==> config.mk <==
export PLATFORM = asap7
export DESIGN_NAME = float_mul_stall_adapter
export DESIGN_NICKNAME = d
export VERILOG_FILES = /design/src/rtl/float_mul_stall_adapter.sv
export SDC_FILE = /design/constraint.sdc
export NUM_CORES = 2
export LEC_CHECK = 0
export CAP_MARGIN = 20
export CORE_AREA = 1 1 47.8 36.3
export CORNER = TC
export CTS_BUF_LIST = BUFx8_ASAP7_75t_R
export DETAILED_ROUTE_END_ITERATION = 6
export DIE_AREA = 0 0 48.8 37.3
export DONT_BUFFER_PORTS = 1
export PLACE_DENSITY_LB_ADDON = 0.12
export SYNTH_ARGS = -nofsm -noshare
export SYNTH_HDL_FRONTEND = slang
export SYNTH_HIERARCHICAL = 1
export SYNTH_MINIMUM_KEEP_SIZE = 0
export SYNTH_SLANG_ARGS = --single-unit
export TNS_END_PERCENT = 100
==> constraint.sdc <==
# times in ps, capacitances in fF
create_clock -name clock -period 3300 [get_ports clock]
set_input_delay 165 -clock clock [delete_from_list [all_inputs] [get_ports clock]]
set_output_delay 165 -clock clock [all_outputs]
set_load 0.5 [all_outputs]
==> src/rtl/float_mul_stall_adapter.sv <==
// rtl/float_mul_stall_adapter.sv - stall-honouring wrapper around the fixed-latency float multiplier
// Holds a single-precision multiply core plus the valid tracker and credit-guarded result FIFO.
`timescale 1ns/1ps

module float_dspmul #(
  parameter int LATENCY = 4
) (
  input  logic        clock,
  input  logic        areset,
  input  logic [31:0] a,
  input  logic [31:0] b,
  output logic [31:0] q
);

  logic              sign;
  logic [7:0]        ea, eb;
  logic [22:0]       fa, fb;
  logic              a_zero, b_zero, a_inf, b_inf, a_nan, b_nan;
  logic [47:0]       prod;
  logic signed [9:0] exp_s, exp_n;
  logic [22:0]       mant;
  logic              guard, sticky, round_up;
  logic [23:0]       mant_r;
  logic [31:0]       p_comb;
  logic [31:0]       pipe [LATENCY];

  // Denormal inputs and results flush to signed zero; rounding is nearest-even.
  always_comb begin
    sign   = a[31] ^ b[31];
    ea     = a[30:23];
    eb     = b[30:23];
    fa     = a[22:0];
    fb     = b[22:0];
    a_zero = (ea == 8'h00);
    b_zero = (eb == 8'h00);
    a_inf  = (ea == 8'hFF) && (fa == 23'h0);
    b_inf  = (eb == 8'hFF) && (fb == 23'h0);
    a_nan  = (ea == 8'hFF) && (fa != 23'h0);
    b_nan  = (eb == 8'hFF) && (fb != 23'h0);
    prod   = 48'({1'b1, fa}) * 48'({1'b1, fb});
    exp_s  = $signed({2'b00, ea}) + $signed({2'b00, eb}) - 10'sd127;
    if (prod[47]) begin
      mant   = prod[46:24];
      guard  = prod[23];
      sticky = |prod[22:0];
      exp_n  = exp_s + 10'sd1;
    end else begin
      mant   = prod[45:23];
      guard  = prod[22];
      sticky = |prod[21:0];
      exp_n  = exp_s;
    end
    round_up = guard & (sticky | mant[0]);
    mant_r   = {1'b0, mant} + {23'h0, round_up};
    if (mant_r[23]) exp_n = exp_n + 10'sd1;

    p_comb = {sign, exp_n[7:0], mant_r[22:0]};
    if (exp_n >= 10'sd255)    p_comb = {sign, 8'hFF, 23'h0};
    else if (exp_n <= 10'sd0) p_comb = {sign, 31'h0};

    if (a_nan || b_nan || (a_inf && b_zero) || (b_inf && a_zero))
      p_comb = 32'h7FC0_0000;
    else if (a_inf || b_inf)
      p_comb = {sign, 8'hFF, 23'h0};
    else if (a_zero || b_zero)
      p_comb = {sign, 31'h0};
  end

  always_ff @(posedge clock or posedge areset) begin
    if (areset) begin
      for (int k = 0; k < LATENCY; k++) pipe[k] <= 32'h0;
    end else begin
      pipe[0] <= p_comb;
      for (int k = 1; k < LATENCY; k++) pipe[k] <= pipe[k-1];
    end
  end

  assign q = pipe[LATENCY-1];

endmodule

module float_mul_stall_adapter #(
  parameter int LATENCY    = 4,
  parameter int FIFO_DEPTH = 8,
  parameter int ADDR_W     = 3
) (
  input  logic        clock,
  input  logic        resetn,
  input  logic        ivalid,
  output logic        oready,
  input  logic [31:0] in1,
  input  logic [31:0] in2,
  output logic        ovalid,
  input  logic        iready,
  output logic [31:0] result
);

  localparam int CW = $clog2(LATENCY + FIFO_DEPTH + 1);

  logic [LATENCY-1:0] vld_sr;
  logic [31:0]        core_q;
  logic [31:0]        mem [FIFO_DEPTH];
  logic [ADDR_W-1:0]  wr_ptr, rd_ptr;
  logic [ADDR_W:0]    fifo_count;
  logic [CW-1:0]      inflight, credit_used;
  logic               accept, push, pop;

  float_dspmul #(.LATENCY(LATENCY)) u_core (
    .clock  (clock),
    .areset (~resetn),
    .a      (in1),
    .b      (in2),
    .q      (core_q)
  );

  // Every beat in the core pipeline already owns a FIFO slot, so pushes never overflow.
  always_comb begin
    inflight = '0;
    for (int k = 0; k < LATENCY; k++) inflight = inflight + CW'(vld_sr[k]);
    credit_used = inflight + CW'(fifo_count);
  end

  assign oready = (credit_used < CW'(FIFO_DEPTH));
  assign accept = ivalid & oready;
  assign push   = vld_sr[LATENCY-1];
  assign ovalid = (fifo_count != '0);
  assign pop    = ovalid & iready;
  assign result = ovalid ? mem[rd_ptr] : 32'h0;

  always_ff @(posedge clock or negedge resetn) begin
    if (!resetn) begin
      vld_sr     <= '0;
      wr_ptr     <= '0;
      rd_ptr     <= '0;
      fifo_count <= '0;
    end else begin
      vld_sr[0] <= accept;
      for (int k = 1; k < LATENCY; k++) vld_sr[k] <= vld_sr[k-1];
      if (push) wr_ptr <= wr_ptr + 1'b1;
      if (pop)  rd_ptr <= rd_ptr + 1'b1;
      if (push && !pop)      fifo_count <= fifo_count + 1'b1;
      else if (pop && !push) fifo_count <= fifo_count - 1'b1;
    end
  end

  always_ff @(posedge clock) begin
    if (push) mem[wr_ptr] <= core_q;
  end

endmodule

==> asap7_excerpts/config.mk <==
# From asap7/config.mk (excerpt)
# The design's config.mk overrides what is set with ?=.
export DONT_USE_CELLS          = *x1p*_ASAP7* *xp*_ASAP7*
export DONT_USE_CELLS          += SDF* ICG*
export IO_PLACER_H             ?= M4
export IO_PLACER_V             ?= M5
export PLACE_DENSITY ?= 0.60
export MIN_ROUTING_LAYER       ?= M2
export MIN_CLK_ROUTING_LAYER   ?= M4
export MAX_ROUTING_LAYER       ?= M7
==> asap7_excerpts/tech.lef <==
# From asap7/lef/asap7_tech_1x_201209.lef (excerpt)
LAYER M2
  TYPE ROUTING ;
  DIRECTION HORIZONTAL ;
  WIDTH 0.018 ;
  PITCH 0.045 0.036 ;
END M2
LAYER M3
  TYPE ROUTING ;
  DIRECTION VERTICAL ;
  PITCH 0.036 ;
  WIDTH 0.018 ;
END M3
LAYER M4
  TYPE ROUTING ;
  DIRECTION HORIZONTAL ;
  PITCH 0.048 ;
  WIDTH 0.024 ;
END M4
LAYER M5
  TYPE ROUTING ;
  DIRECTION VERTICAL ;
  PITCH 0.048 ;
  WIDTH 0.024 ;
END M5
LAYER M6
  TYPE ROUTING ;
  DIRECTION HORIZONTAL ;
  PITCH 0.064 ;
  WIDTH 0.032 ;
END M6
LAYER M7
  TYPE ROUTING ;
  DIRECTION VERTICAL ;
  PITCH 0.064 ;
  WIDTH 0.032 ;
  TYPE ROUTING ;
  DIRECTION VERTICAL ;
END M7
# From asap7/lef/asap7sc7p5t_28_R_1x_220121a.lef (excerpt)
SITE asap7sc7p5t
  CLASS CORE ;
  SIZE 0.054 BY 0.270 ;
END asap7sc7p5t
==> asap7_excerpts/setRC.tcl <==
# From asap7/setRC.tcl (excerpt)
# kohm/um and fF/um, for estimates until the routed wires are extracted.
set_layer_rc -layer M2 -resistance 4.62311E-02 -capacitance 1.84542E-01
set_layer_rc -layer M3 -resistance 3.63251E-02 -capacitance 1.53955E-01
set_layer_rc -layer M4 -resistance 2.03083E-02 -capacitance 1.89434E-01
set_layer_rc -layer M5 -resistance 1.93005E-02 -capacitance 1.71593E-01
set_layer_rc -layer M6 -resistance 1.18619E-02 -capacitance 1.76146E-01
set_layer_rc -layer M7 -resistance 1.25311E-02 -capacitance 1.47030E-01
set_wire_rc -signal -resistance 3.23151E-02 -capacitance 1.73323E-01
set_wire_rc -clock -resistance 5.13971E-02 -capacitance 1.44549E-01
==> asap7_excerpts/cells.lib <==
/* Parts of the Liberty data used for synthesis and timing (excerpt, values as in the source).
   Cells: for some kinds of gate, the type with the most total area after synthesis. It also covers
   part of the worst setup path after layout. Some of that path's arcs have their delay table, with
   only the index points near the path's slews and loads. Where several tables fit an arc's edges,
   the slowest sets its delay; tables that set no delay on this path are left out. Further tables
   are examples, with their first few index points only. Units and nominal conditions, the same in
   each file, are given once. Other cells, attributes and tables are omitted. */
/* asap7/lib/NLDM/asap7sc7p5t_AO_RVT_TT_nldm_211120.lib.gz */
library (asap7sc7p5t_AO_RVT_TT_nldm_211120) {
  delay_model : table_lookup;
  capacitive_load_unit (1,ff);
  leakage_power_unit : "1pW";
  time_unit : "1ps";
  voltage_unit : "1V";
  nom_temperature : 25;
  nom_voltage : 0.7;
  operating_conditions (PVT_0P7V_25C) {
    process : 1;
    temperature : 25;
    voltage : 0.7;
  }
  lu_table_template (delay_template_7x7_x1) {
    variable_1 : input_net_transition;
    variable_2 : total_output_net_capacitance;
  }
  cell (AO21x1_ASAP7_75t_R) {
    area : 0.08748;
    pin (Y) {
      direction : output;
      function : "(A1 * A2) + (B)";
      timing () {
        related_pin : "A2";
        timing_sense : positive_unate;
        timing_type : combinational;
        cell_rise (delay_template_7x7_x1) {
          index_1 ("40, 80");
          index_2 ("0.72, 1.44, 2.88");
          values ( \
            "25.2341, 28.6033, 34.7902", \
            "30.7877, 34.2057, 40.339" \
          );
        }
      }
    }
    pin (A1) {
      direction : input;
      capacitance : 0.556025;
      rise_capacitance : 0.556025;
      fall_capacitance : 0.547479;
    }
    pin (A2) {
      direction : input;
      capacitance : 0.57002;
      rise_capacitance : 0.57002;
      fall_capacitance : 0.56961;
    }
    pin (B) {
      direction : input;
      capacitance : 0.570737;
      rise_capacitance : 0.56451;
      fall_capacitance : 0.570737;
    }
  }
}
/* asap7/lib/NLDM/asap7sc7p5t_INVBUF_RVT_TT_nldm_220122.lib.gz */
library (asap7sc7p5t_INVBUF_RVT_TT_nldm_211120) {
  lu_table_template (delay_template_7x7_x1) {
    variable_1 : input_net_transition;
    variable_2 : total_output_net_capacitance;
  }
  cell (INVx1_ASAP7_75t_R) {
    area : 0.04374;
    leakage_power () {
      value : 51.1588;
    }
    pin (Y) {
      direction : output;
      function : "!A";
      timing () {
        related_pin : "A";
        timing_sense : negative_unate;
        timing_type : combinational;
        cell_fall (delay_template_7x7_x1) {
          index_1 ("20, 40, 80");
          index_2 ("1.44, 2.88");
          values ( \
            "13.3743, 18.4017", \
            "17.8226, 24.5832", \
            "23.7179, 33.1966" \
          );
        }
      }
    }
    pin (A) {
      direction : input;
      capacitance : 0.619928;
      rise_capacitance : 0.619928;
      fall_capacitance : 0.619647;
    }
  }
}
/* asap7/lib/NLDM/asap7sc7p5t_OA_RVT_TT_nldm_211120.lib.gz */
library (asap7sc7p5t_OA_RVT_TT_nldm_211120) {
  lu_table_template (delay_template_7x7_x1) {
    variable_1 : input_net_transition;
    variable_2 : total_output_net_capacitance;
  }
  cell (OA31x2_ASAP7_75t_R) {
    area : 0.2187;
    pin (Y) {
      direction : output;
      function : "(A1 * B1) + (A2 * B1) + (A3 * B1)";
      timing () {
        related_pin : "B1";
        timing_sense : positive_unate;
        timing_type : combinational;
        when : "(A1 * !A2 * !A3)";
        cell_rise (delay_template_7x7_x1) {
          index_1 ("20, 40, 80");
          index_2 ("11.52, 23.04, 46.08");
          values ( \
            "54.5222, 77.6727, 123.459", \
            "59.1363, 82.283, 128.078", \
            "66.7783, 89.9231, 135.701" \
          );
        }
      }
    }
    pin (A1) {
      direction : input;
      capacitance : 0.881756;
      rise_capacitance : 0.865563;
      fall_capacitance : 0.881756;
    }
    pin (A2) {
      direction : input;
      capacitance : 0.886317;
      rise_capacitance : 0.871746;
      fall_capacitance : 0.886317;
    }
    pin (A3) {
      direction : input;
      capacitance : 1.06364;
      rise_capacitance : 1.06364;
      fall_capacitance : 1.06217;
    }
    pin (B1) {
      direction : input;
      capacitance : 0.5018;
      rise_capacitance : 0.5018;
      fall_capacitance : 0.494049;
    }
  }
}
/* asap7/lib/NLDM/asap7sc7p5t_SEQ_RVT_TT_nldm_220123.lib */
library (asap7sc7p5t_SEQ_RVT_TT_nldm_220123) {
  power_lut_template (passive_power_template_7x1) {
    variable_1 : input_transition_time;
  }
  cell (DFFHQNx1_ASAP7_75t_R) {
    area : 0.2916;
    leakage_power () {
      value : 229.737;
    }
    pin (QN) {
      direction : output;
      function : "IQN";
    }
    pin (CLK) {
      direction : input;
      capacitance : 0.474736;
      rise_capacitance : 0.474467;
      fall_capacitance : 0.474736;
      internal_power () {
        when : "(!D * !QN)";
        fall_power (passive_power_template_7x1) {
          index_1 ("5, 10, 20");
          values ( \
            "0.573837, 0.570405, 0.564506" \
          );
        }
      }
    }
    pin (D) {
      direction : input;
      capacitance : 0.558822;
      rise_capacitance : 0.558822;
      fall_capacitance : 0.555706;
    }
    ff (IQN,IQNN) {
      clocked_on : "CLK";
      next_state : "!D";
    }
  }
}
/* asap7/lib/NLDM/asap7sc7p5t_SIMPLE_RVT_TT_nldm_211120.lib.gz */
library (asap7sc7p5t_SIMPLE_RVT_TT_nldm_211120) {
  lu_table_template (delay_template_7x7_x1) {
    variable_1 : input_net_transition;
    variable_2 : total_output_net_capacitance;
  }
  power_lut_template (power_template_7x7_x1) {
    variable_1 : input_transition_time;
    variable_2 : total_output_net_capacitance;
  }
  cell (AND2x2_ASAP7_75t_R) {
    area : 0.08748;
    leakage_power () {
      value : 149.786;
    }
    pin (Y) {
      direction : output;
      function : "(A * B)";
    }
    pin (A) {
      direction : input;
      capacitance : 0.483326;
      rise_capacitance : 0.483326;
      fall_capacitance : 0.470103;
    }
    pin (B) {
      direction : input;
      capacitance : 0.526322;
      rise_capacitance : 0.526025;
      fall_capacitance : 0.526322;
    }
  }
  cell (AND5x1_ASAP7_75t_R) {
    area : 0.11664;
    pin (Y) {
      direction : output;
      function : "(A * B * C * D * E)";
      timing () {
        related_pin : "D";
        timing_sense : positive_unate;
        timing_type : combinational;
        cell_rise (delay_template_7x7_x1) {
          index_1 ("20, 40, 80");
          index_2 ("5.76, 11.52, 23.04");
          values ( \
            "63.0427, 86.5839, 132.24", \
            "66.12, 89.6583, 135.326", \
            "71.088, 94.7693, 140.462" \
          );
        }
      }
    }
    pin (A) {
      direction : input;
      capacitance : 0.515454;
      rise_capacitance : 0.513543;
      fall_capacitance : 0.515454;
    }
    pin (B) {
      direction : input;
      capacitance : 0.467662;
      rise_capacitance : 0.467662;
      fall_capacitance : 0.45698;
    }
    pin (C) {
      direction : input;
      capacitance : 0.466734;
      rise_capacitance : 0.466734;
      fall_capacitance : 0.454886;
    }
    pin (D) {
      direction : input;
      capacitance : 0.468173;
      rise_capacitance : 0.468173;
      fall_capacitance : 0.455267;
    }
    pin (E) {
      direction : input;
      capacitance : 0.505024;
      rise_capacitance : 0.505024;
      fall_capacitance : 0.491115;
    }
  }
  cell (FAx1_ASAP7_75t_R) {
    area : 0.20412;
    leakage_power () {
      value : 212.189;
    }
    pin (CON) {
      direction : output;
      function : "(!A * !B) + (!A * !CI) + (!B * !CI)";
      timing () {
        related_pin : "B";
        timing_sense : negative_unate;
        timing_type : combinational;
        when : "(!A * CI)";
        cell_rise (delay_template_7x7_x1) {
          index_1 ("20, 40, 80");
          index_2 ("0.72, 1.44, 2.88, 5.76, 11.52");
          values ( \
            "25.1712, 31.0582, 42.4856, 65.0766, 109.92", \
            "31.3969, 37.3889, 48.8179, 71.462, 115.987", \
            "40.8673, 48.7859, 62.1696, 84.9943, 129.449" \
          );
        }
      }
      internal_power () {
        related_pin : "CI";
        when : "(!A * B)";
        rise_power (power_template_7x7_x1) {
          index_1 ("5, 10");
          index_2 ("0.72, 1.44, 2.88");
          values ( \
            "0.210659, 0.211477, 0.212252", \
            "0.209169, 0.209889, 0.210842" \
          );
        }
      }
    }
    pin (SN) {
      direction : output;
      function : "(A * B * !CI) + (A * !B * CI) + (!A * B * CI) + (!A * !B * !CI)";
    }
    pin (A) {
      direction : input;
      capacitance : 1.82696;
      rise_capacitance : 1.82329;
      fall_capacitance : 1.82696;
    }
    pin (B) {
      direction : input;
      capacitance : 1.99671;
      rise_capacitance : 1.99586;
      fall_capacitance : 1.99671;
    }
    pin (CI) {
      direction : input;
      capacitance : 1.49446;
      rise_capacitance : 1.4923;
      fall_capacitance : 1.49446;
    }
  }
  cell (NAND2x1_ASAP7_75t_R) {
    area : 0.08748;
    pin (Y) {
      direction : output;
      function : "(!A) + (!B)";
      timing () {
        related_pin : "A";
        timing_sense : negative_unate;
        timing_type : combinational;
        cell_rise (delay_template_7x7_x1) {
          index_1 ("20, 40, 80");
          index_2 ("1.44, 2.88, 5.76");
          values ( \
            "18.7545, 24.5881, 36.0576", \
            "25.3203, 32.1452, 43.7216", \
            "34.8475, 43.9521, 58.3469" \
          );
        }
      }
    }
    pin (A) {
      direction : input;
      capacitance : 0.990183;
      rise_capacitance : 0.990183;
      fall_capacitance : 0.953971;
    }
    pin (B) {
      direction : input;
      capacitance : 0.990331;
      rise_capacitance : 0.988843;
      fall_capacitance : 0.990331;
    }
  }
  cell (OR4x1_ASAP7_75t_R) {
    area : 0.10206;
    pin (Y) {
      direction : output;
      function : "(A) + (B) + (C) + (D)";
      timing () {
        related_pin : "B";
        timing_sense : positive_unate;
        timing_type : combinational;
        cell_fall (delay_template_7x7_x1) {
          index_1 ("20, 40, 80");
          index_2 ("1.44, 2.88, 5.76");
          values ( \
            "41.6042, 48.1986, 59.2439", \
            "46.2311, 52.866, 63.899", \
            "53.6617, 60.4896, 71.8317" \
          );
        }
      }
    }
    pin (A) {
      direction : input;
      capacitance : 0.596175;
      rise_capacitance : 0.596175;
      fall_capacitance : 0.592498;
    }
    pin (B) {
      direction : input;
      capacitance : 0.551855;
      rise_capacitance : 0.541074;
      fall_capacitance : 0.551855;
    }
    pin (C) {
      direction : input;
      capacitance : 0.547777;
      rise_capacitance : 0.537029;
      fall_capacitance : 0.547777;
    }
    pin (D) {
      direction : input;
      capacitance : 0.567232;
      rise_capacitance : 0.554792;
      fall_capacitance : 0.567232;
    }
  }
}
Use of the excerpt's cells after synthesis
{"lib_cell": "FAx1", "n": 479, "area_um2": 97.773}
{"lib_cell": "DFFHQNx1", "n": 256, "area_um2": 74.650}
{"lib_cell": "AND2x2", "n": 590, "area_um2": 51.613}
{"lib_cell": "INVx1", "n": 1027, "area_um2": 44.921}
{"lib_cell": "AO21x1", "n": 398, "area_um2": 34.817}
{"lib_cell": "NAND2x1", "n": 220, "area_um2": 19.246}
{"lib_cell": "OR4x1", "n": 45, "area_um2": 4.593}
{"lib_cell": "OA31x2", "n": 17, "area_um2": 3.718}
{"lib_cell": "AND5x1", "n": 6, "area_um2": 0.700}
{"lib_cell": "other types (40)", "n": 1677, "area_um2": 221.922}
{"lib_cell": "all cells", "n": 4715, "area_um2": 553.953}

Worst setup path after layout, arc by arc
Loads are pin plus wire capacitance. Wire resistance can move a delay away from a plain table lookup.
{"block": "layout_path_start", "path_kind": "input to register", "input_arrival_ps": 165.0}
{"lib_cell": "NAND2x1", "arc": "A->Y", "edges": "fall->rise", "input_wire_delay_ps": 11.9, "input_transition_ps": 37.6, "load_cap_fF": 1.54, "cell_delay_ps": 25.0}
{"lib_cell": "FAx1", "arc": "CI->SN", "edges": "rise->fall", "input_wire_delay_ps": 0.1, "input_transition_ps": 26.1, "load_cap_fF": 2.15, "cell_delay_ps": 69.8}
{"lib_cell": "FAx1", "arc": "B->CON", "edges": "fall->rise", "input_wire_delay_ps": 0.2, "input_transition_ps": 67.6, "load_cap_fF": 0.68, "cell_delay_ps": 37.5}
{"lib_cell": "FAx1", "arc": "CON->SN", "edges": "rise->fall", "input_wire_delay_ps": 0.0, "input_transition_ps": 45.6, "load_cap_fF": 0.81, "cell_delay_ps": 19.7}
{"lib_cell": "INVx1", "arc": "A->Y", "edges": "fall->rise", "input_wire_delay_ps": 0.0, "input_transition_ps": 32.1, "load_cap_fF": 2.30, "cell_delay_ps": 22.5}
{"lib_cell": "FAx1", "arc": "B->SN", "edges": "rise->fall", "input_wire_delay_ps": 0.2, "input_transition_ps": 28.1, "load_cap_fF": 0.76, "cell_delay_ps": 44.4}
{"lib_cell": "INVx1", "arc": "A->Y", "edges": "fall->rise", "input_wire_delay_ps": 0.1, "input_transition_ps": 27.9, "load_cap_fF": 2.25, "cell_delay_ps": 21.0}
{"lib_cell": "FAx1", "arc": "B->CON", "edges": "rise->fall", "input_wire_delay_ps": 0.2, "input_transition_ps": 26.6, "load_cap_fF": 0.71, "cell_delay_ps": 22.3}
{"lib_cell": "FAx1", "arc": "CON->SN", "edges": "fall->rise", "input_wire_delay_ps": 0.0, "input_transition_ps": 24.8, "load_cap_fF": 0.71, "cell_delay_ps": 17.7}
{"lib_cell": "INVx1", "arc": "A->Y", "edges": "rise->fall", "input_wire_delay_ps": 0.1, "input_transition_ps": 35.6, "load_cap_fF": 2.07, "cell_delay_ps": 19.6}
{"lib_cell": "FAx1", "arc": "B->CON", "edges": "fall->rise", "input_wire_delay_ps": 0.1, "input_transition_ps": 22.7, "load_cap_fF": 4.11, "cell_delay_ps": 52.9}
{"lib_cell": "FAx1", "arc": "CON->SN", "edges": "rise->fall", "input_wire_delay_ps": 0.0, "input_transition_ps": 90.1, "load_cap_fF": 0.65, "cell_delay_ps": 24.0}
{"lib_cell": "(+5 left out)"}
{"lib_cell": "OR4x1", "arc": "B->Y", "edges": "fall->fall", "input_wire_delay_ps": 0.2, "input_transition_ps": 24.8, "load_cap_fF": 2.10, "cell_delay_ps": 45.7}
{"lib_cell": "OR4x1", "arc": "C->Y", "edges": "fall->fall", "input_wire_delay_ps": 0.2, "input_transition_ps": 24.4, "load_cap_fF": 0.70, "cell_delay_ps": 39.7}
{"lib_cell": "OA21x2", "arc": "A2->Y", "edges": "fall->fall", "input_wire_delay_ps": 0.1, "input_transition_ps": 13.8, "load_cap_fF": 2.70, "cell_delay_ps": 29.1}
{"lib_cell": "OR5x1", "arc": "D->Y", "edges": "fall->fall", "input_wire_delay_ps": 0.6, "input_transition_ps": 16.3, "load_cap_fF": 6.19, "cell_delay_ps": 71.8}
{"lib_cell": "AND3x1", "arc": "C->Y", "edges": "fall->fall", "input_wire_delay_ps": 1.0, "input_transition_ps": 55.5, "load_cap_fF": 25.12, "cell_delay_ps": 104.7}
{"lib_cell": "OAI21x1", "arc": "A1->Y", "edges": "fall->rise", "input_wire_delay_ps": 6.0, "input_transition_ps": 188.9, "load_cap_fF": 3.56, "cell_delay_ps": 61.0}
{"lib_cell": "AND5x1", "arc": "D->Y", "edges": "rise->rise", "input_wire_delay_ps": 0.2, "input_transition_ps": 74.0, "load_cap_fF": 3.02, "cell_delay_ps": 58.9}
{"lib_cell": "AND3x1", "arc": "C->Y", "edges": "rise->rise", "input_wire_delay_ps": 0.6, "input_transition_ps": 37.0, "load_cap_fF": 5.15, "cell_delay_ps": 47.6}
{"lib_cell": "AO21x1", "arc": "A2->Y", "edges": "rise->rise", "input_wire_delay_ps": 1.1, "input_transition_ps": 53.2, "load_cap_fF": 0.89, "cell_delay_ps": 27.9}
{"lib_cell": "AND3x1", "arc": "C->Y", "edges": "rise->rise", "input_wire_delay_ps": 0.1, "input_transition_ps": 13.4, "load_cap_fF": 8.10, "cell_delay_ps": 55.4}
{"lib_cell": "OA31x2", "arc": "B1->Y", "edges": "rise->rise", "input_wire_delay_ps": 0.4, "input_transition_ps": 79.4, "load_cap_fF": 18.84, "cell_delay_ps": 76.9}
{"lib_cell": "AND4x2", "arc": "A->Y", "edges": "rise->rise", "input_wire_delay_ps": 9.0, "input_transition_ps": 100.0, "load_cap_fF": 0.73, "cell_delay_ps": 52.0}
{"block": "layout_path_end", "arrival_time_ps": 1530.4, "required_ps": 3364.3, "setup_slack_ps": 1833.9}

==> impl_results.md <==
* Number of global-route vias before repair at about 33k
* CP Launch Type: input port
* Synth warn at 33
* Clock transition time at the flip-flop clock pins of the worst setup and hold paths at ~16 ps
* Synth area leader: FAx1
* CTS tree: built
* Post_cts resized at 0
* Max Freq at 682.1 MHz
* Area occupied by multi-input gates at 356.7 um^2
* Total of max-cap violations at 0
* Antenna Nets Post-Route at 0
* Ranking of synthesized cells by area: FAx1 (18%), DFFHQNx1 (13%), DFFASRHQNx1 (9.7%)
* Grt ovf at 0
* Die H at 37.30 um
* Placement row count at 130
* Worst Tran Pin Value at 240.5 ps
* Wire per inst at 2.598 um
* Total CTS buffers at 46
* RSZ-0062 raised after global routing: false
* Cells after Synth at about 4.7k
* Fillers at 8372
* Slew headroom at 24.85%
* CTS max path bufs at 3
* Final #Nets at 5183
* CTS sink count at 398
* Post-synth top cells: INVx1 (1027), AND2x2 (590), FAx1 (479)
* # port buffers at 0
* Worst Path Required at 3364 ps
* Crit. End Element: register
* Worst-path fanout max at 42
* CP arrival at about 1500 ps
* Antenna diodes at 0
* Async SR Flop Fraction at 35.68%
* H-tree depth at 2
* #FFs+latches synth at 398
* # setup viols final at 0
* Sequential Area at 128.5 um^2
* Post-route DRC at 0
* Final HPWL DP at 9406 um
* Hold Path End: u_core/q[2]$_DFF_PP0_
* Top_reg_cell synth: DFFHQNx1
* M2 WL at 6046 um
* Via Count at 35.41k
* Worst Hold Depth at 1
* Final Hold Violating Endpoints at 0
* Period minus WS final at roughly 1500 ps
* DRT Wirelength at between 10000 and 15000 um
* Hold-fix buffers, CTS at 0
* Setup CP Type: input port to register
* Io pins at just over 100
* Most frequent cell after synthesis: INVx1
* R2r endpoint: mem[1][12]$_DFFE_PP_
* Via density at about 7
* Final Skew at between 6 and 7 ps
* Die Area at 1820 um^2
* Syn avg cell area at 0.1175 um^2
* Gr usage total at 8.531%
* Yosys top cell area share at between 10% and 20%
* Worst r2r src: wr_ptr[0]$_DFFE_PN0P_
* Post-synth cell types at between 40 and 50
* Area growth syn-to-layout at 1.040%
* Final Cycle Share at 44.43%
* Flop2flop setup slack at 2822 ps
* RD Place Congestion at 0.5595
* Slew Limit Fails at 0
* Root Buffer Master: BUFx8
* WL M4 at 789 um
* Postcts setup bufs at 0
* Fraction of layout cells with a size suffix above 1 at 26.41%
* Reg2Reg Depth at 5
* Setup_tns at 0 ps
* Die X at a little under 50 um
* First-pass GRT wire length at 19680 um
* Core ar. at approximately 1600 um^2
* Starting Density at approximately a third
* First-pass DRT Iterations at 5
* Largest net degree at the start of global routing at 101
* Min-delay src: u_core/pipe[34]$_DFF_PP0_
* M3 Wirelength at 5960 um
* Worst skew pair latency at 86 ps
* Initial DRC Count at 767
* Status: completed
* Hold Crit Class: register to register
* Synthesized cell area at 554.0 um^2
* Sequential share of the synthesized area at 23.19%
* Final core utilization at about 34%
[cell usage in the layout (no fill, tap or decap), types with 6 or more instances in the layout]
cell | netlist | layout
OA31x2 | 17 | 17
AND5x1 | 6 | 6
OR4x1 | 45 | 45
OAI22x1 | 10 | 10
XNOR2x2 | 153 | 153
BUFx3 | 23 | 19
OAI21x1 | 29 | 29
AOI22x1 | 34 | 34
OR3x1 | 80 | 80
DFFASRHQNx1 | 142 | 142
NAND2x1 | 220 | 220
AO21x1 | 398 | 398
XOR2x2 | 100 | 100
AOI21x1 | 23 | 23
AO31x2 | 8 | 8
AND2x2 | 590 | 590
OA211x2 | 83 | 83
DFFHQNx1 | 256 | 256
INVx1 | 1027 | 1045
OR2x2 | 62 | 62
FAx1 | 479 | 479
AND3x1 | 90 | 90
AND4x1 | 65 | 65
NOR3x1 | 16 | 16
AO22x1 | 7 | 7
TIEHIx1 | 2 | 142
NAND3x1 | 6 | 6
AND3x2 | 16 | 16
AOI211x1 | 7 | 7
OR5x1 | 17 | 17
BUFx8 | 0 | 60
OA21x2 | 58 | 58
NOR2x1 | 303 | 303
MAJx2 | 39 | 39
[final cells by class]
cell class	instances	share of cell area (%)
clock buffer	60	1.876
clock inverter	24	0.2110
inverter	1030	8.070
multi-input combinational	2997	63.73
sequential	398	22.95
tap	326	1.698
tie	142	1.110
timing repair buffer	21	0.3491
[per-layer routing]
metal | up-vias | share of wire [%] | global-route usage [%]
M1 | 13050 | - | -
M3 | 1340 | 46 | 16.26
M6 | 0 | 0 | 0
M2 | 20880 | 47 | 22.91
M5 | 0 | 1.4 | 0.8853
M4 | 142 | 6.1 | 1.628
M7 | - | 0 | 0
[critical path, stage by stage]
cell and delay [ps]:
NAND2x1 25, FAx1 70, FAx1 57, INVx1 23, FAx1 44, INVx1 21
FAx1 40, INVx1 20, FAx1 77, INVx1 19, FAx1 139, XNOR2x1 64
XNOR2x2 44, INVx1 18, OR4x1 46, OR4x1 40, OA21x2 29, OR5x1 72
AND3x1 105, OAI21x1 61, AND5x1 59, AND3x1 48, AO21x1 28, AND3x1 55
OA31x2 77, AND4x2 52
[how the worst max path moves through the flow]
stage	start	to	slack [ps]	cells after the start
2_1_floorplan	in1[22]	u_core/pipe[105]$_DFF_PP0_	1865	35
3_3_place_gp	in2[22]	u_core/pipe[105]$_DFF_PP0_	1764	26
3_5_place_dp	in2[22]	u_core/pipe[105]$_DFF_PP0_	1755	26
4_1_cts	in2[22]	u_core/pipe[105]$_DFF_PP0_	1844	26
5_1_grt	in2[22]	u_core/pipe[105]$_DFF_PP0_	1778	29
6_report	in2[22]	u_core/pipe[105]$_DFF_PP0_	1834	26
[per-stage QoR]
step	worst slack, ps	instances	hold WS (ps)	instance area, um^2
4_1_cts	1844	4998	38.80	559.7
3_5_place_dp	1755	4914	46.91	548.0
5_1_grt	1778	4998	40.66	559.7
3_3_place_gp	1764	4914	46.64	548.0
2_1_floorplan	1865	4855	46.63	560.1
6_report	1834	4998	40.52	559.7
[logic make-up (layout without fill, tap and decap cells)]
kind of cell	count (synthesis)	after routing	share of synthesized area [%]
compound gates	697	697	13.46
xor+xnor	257	257	7.451
fa+ha+maj	518	518	18.57
buf+inv	1318	1135	12.40
flops	398	398	23.19
other cells	2	142	0.01579
simple gates	1525	1525	24.91
[flip-flops by register name (all words and copies together), names as in the netlist]
register and cells:
mem 256, u_core/pipe 96, u_core/q 32, fifo_count 4, vld_sr 4, rd_ptr 3
wr_ptr 3
Power is not shown: default switching activity piles up to over one toggle a cycle in this logic, so the estimate is an artifact.
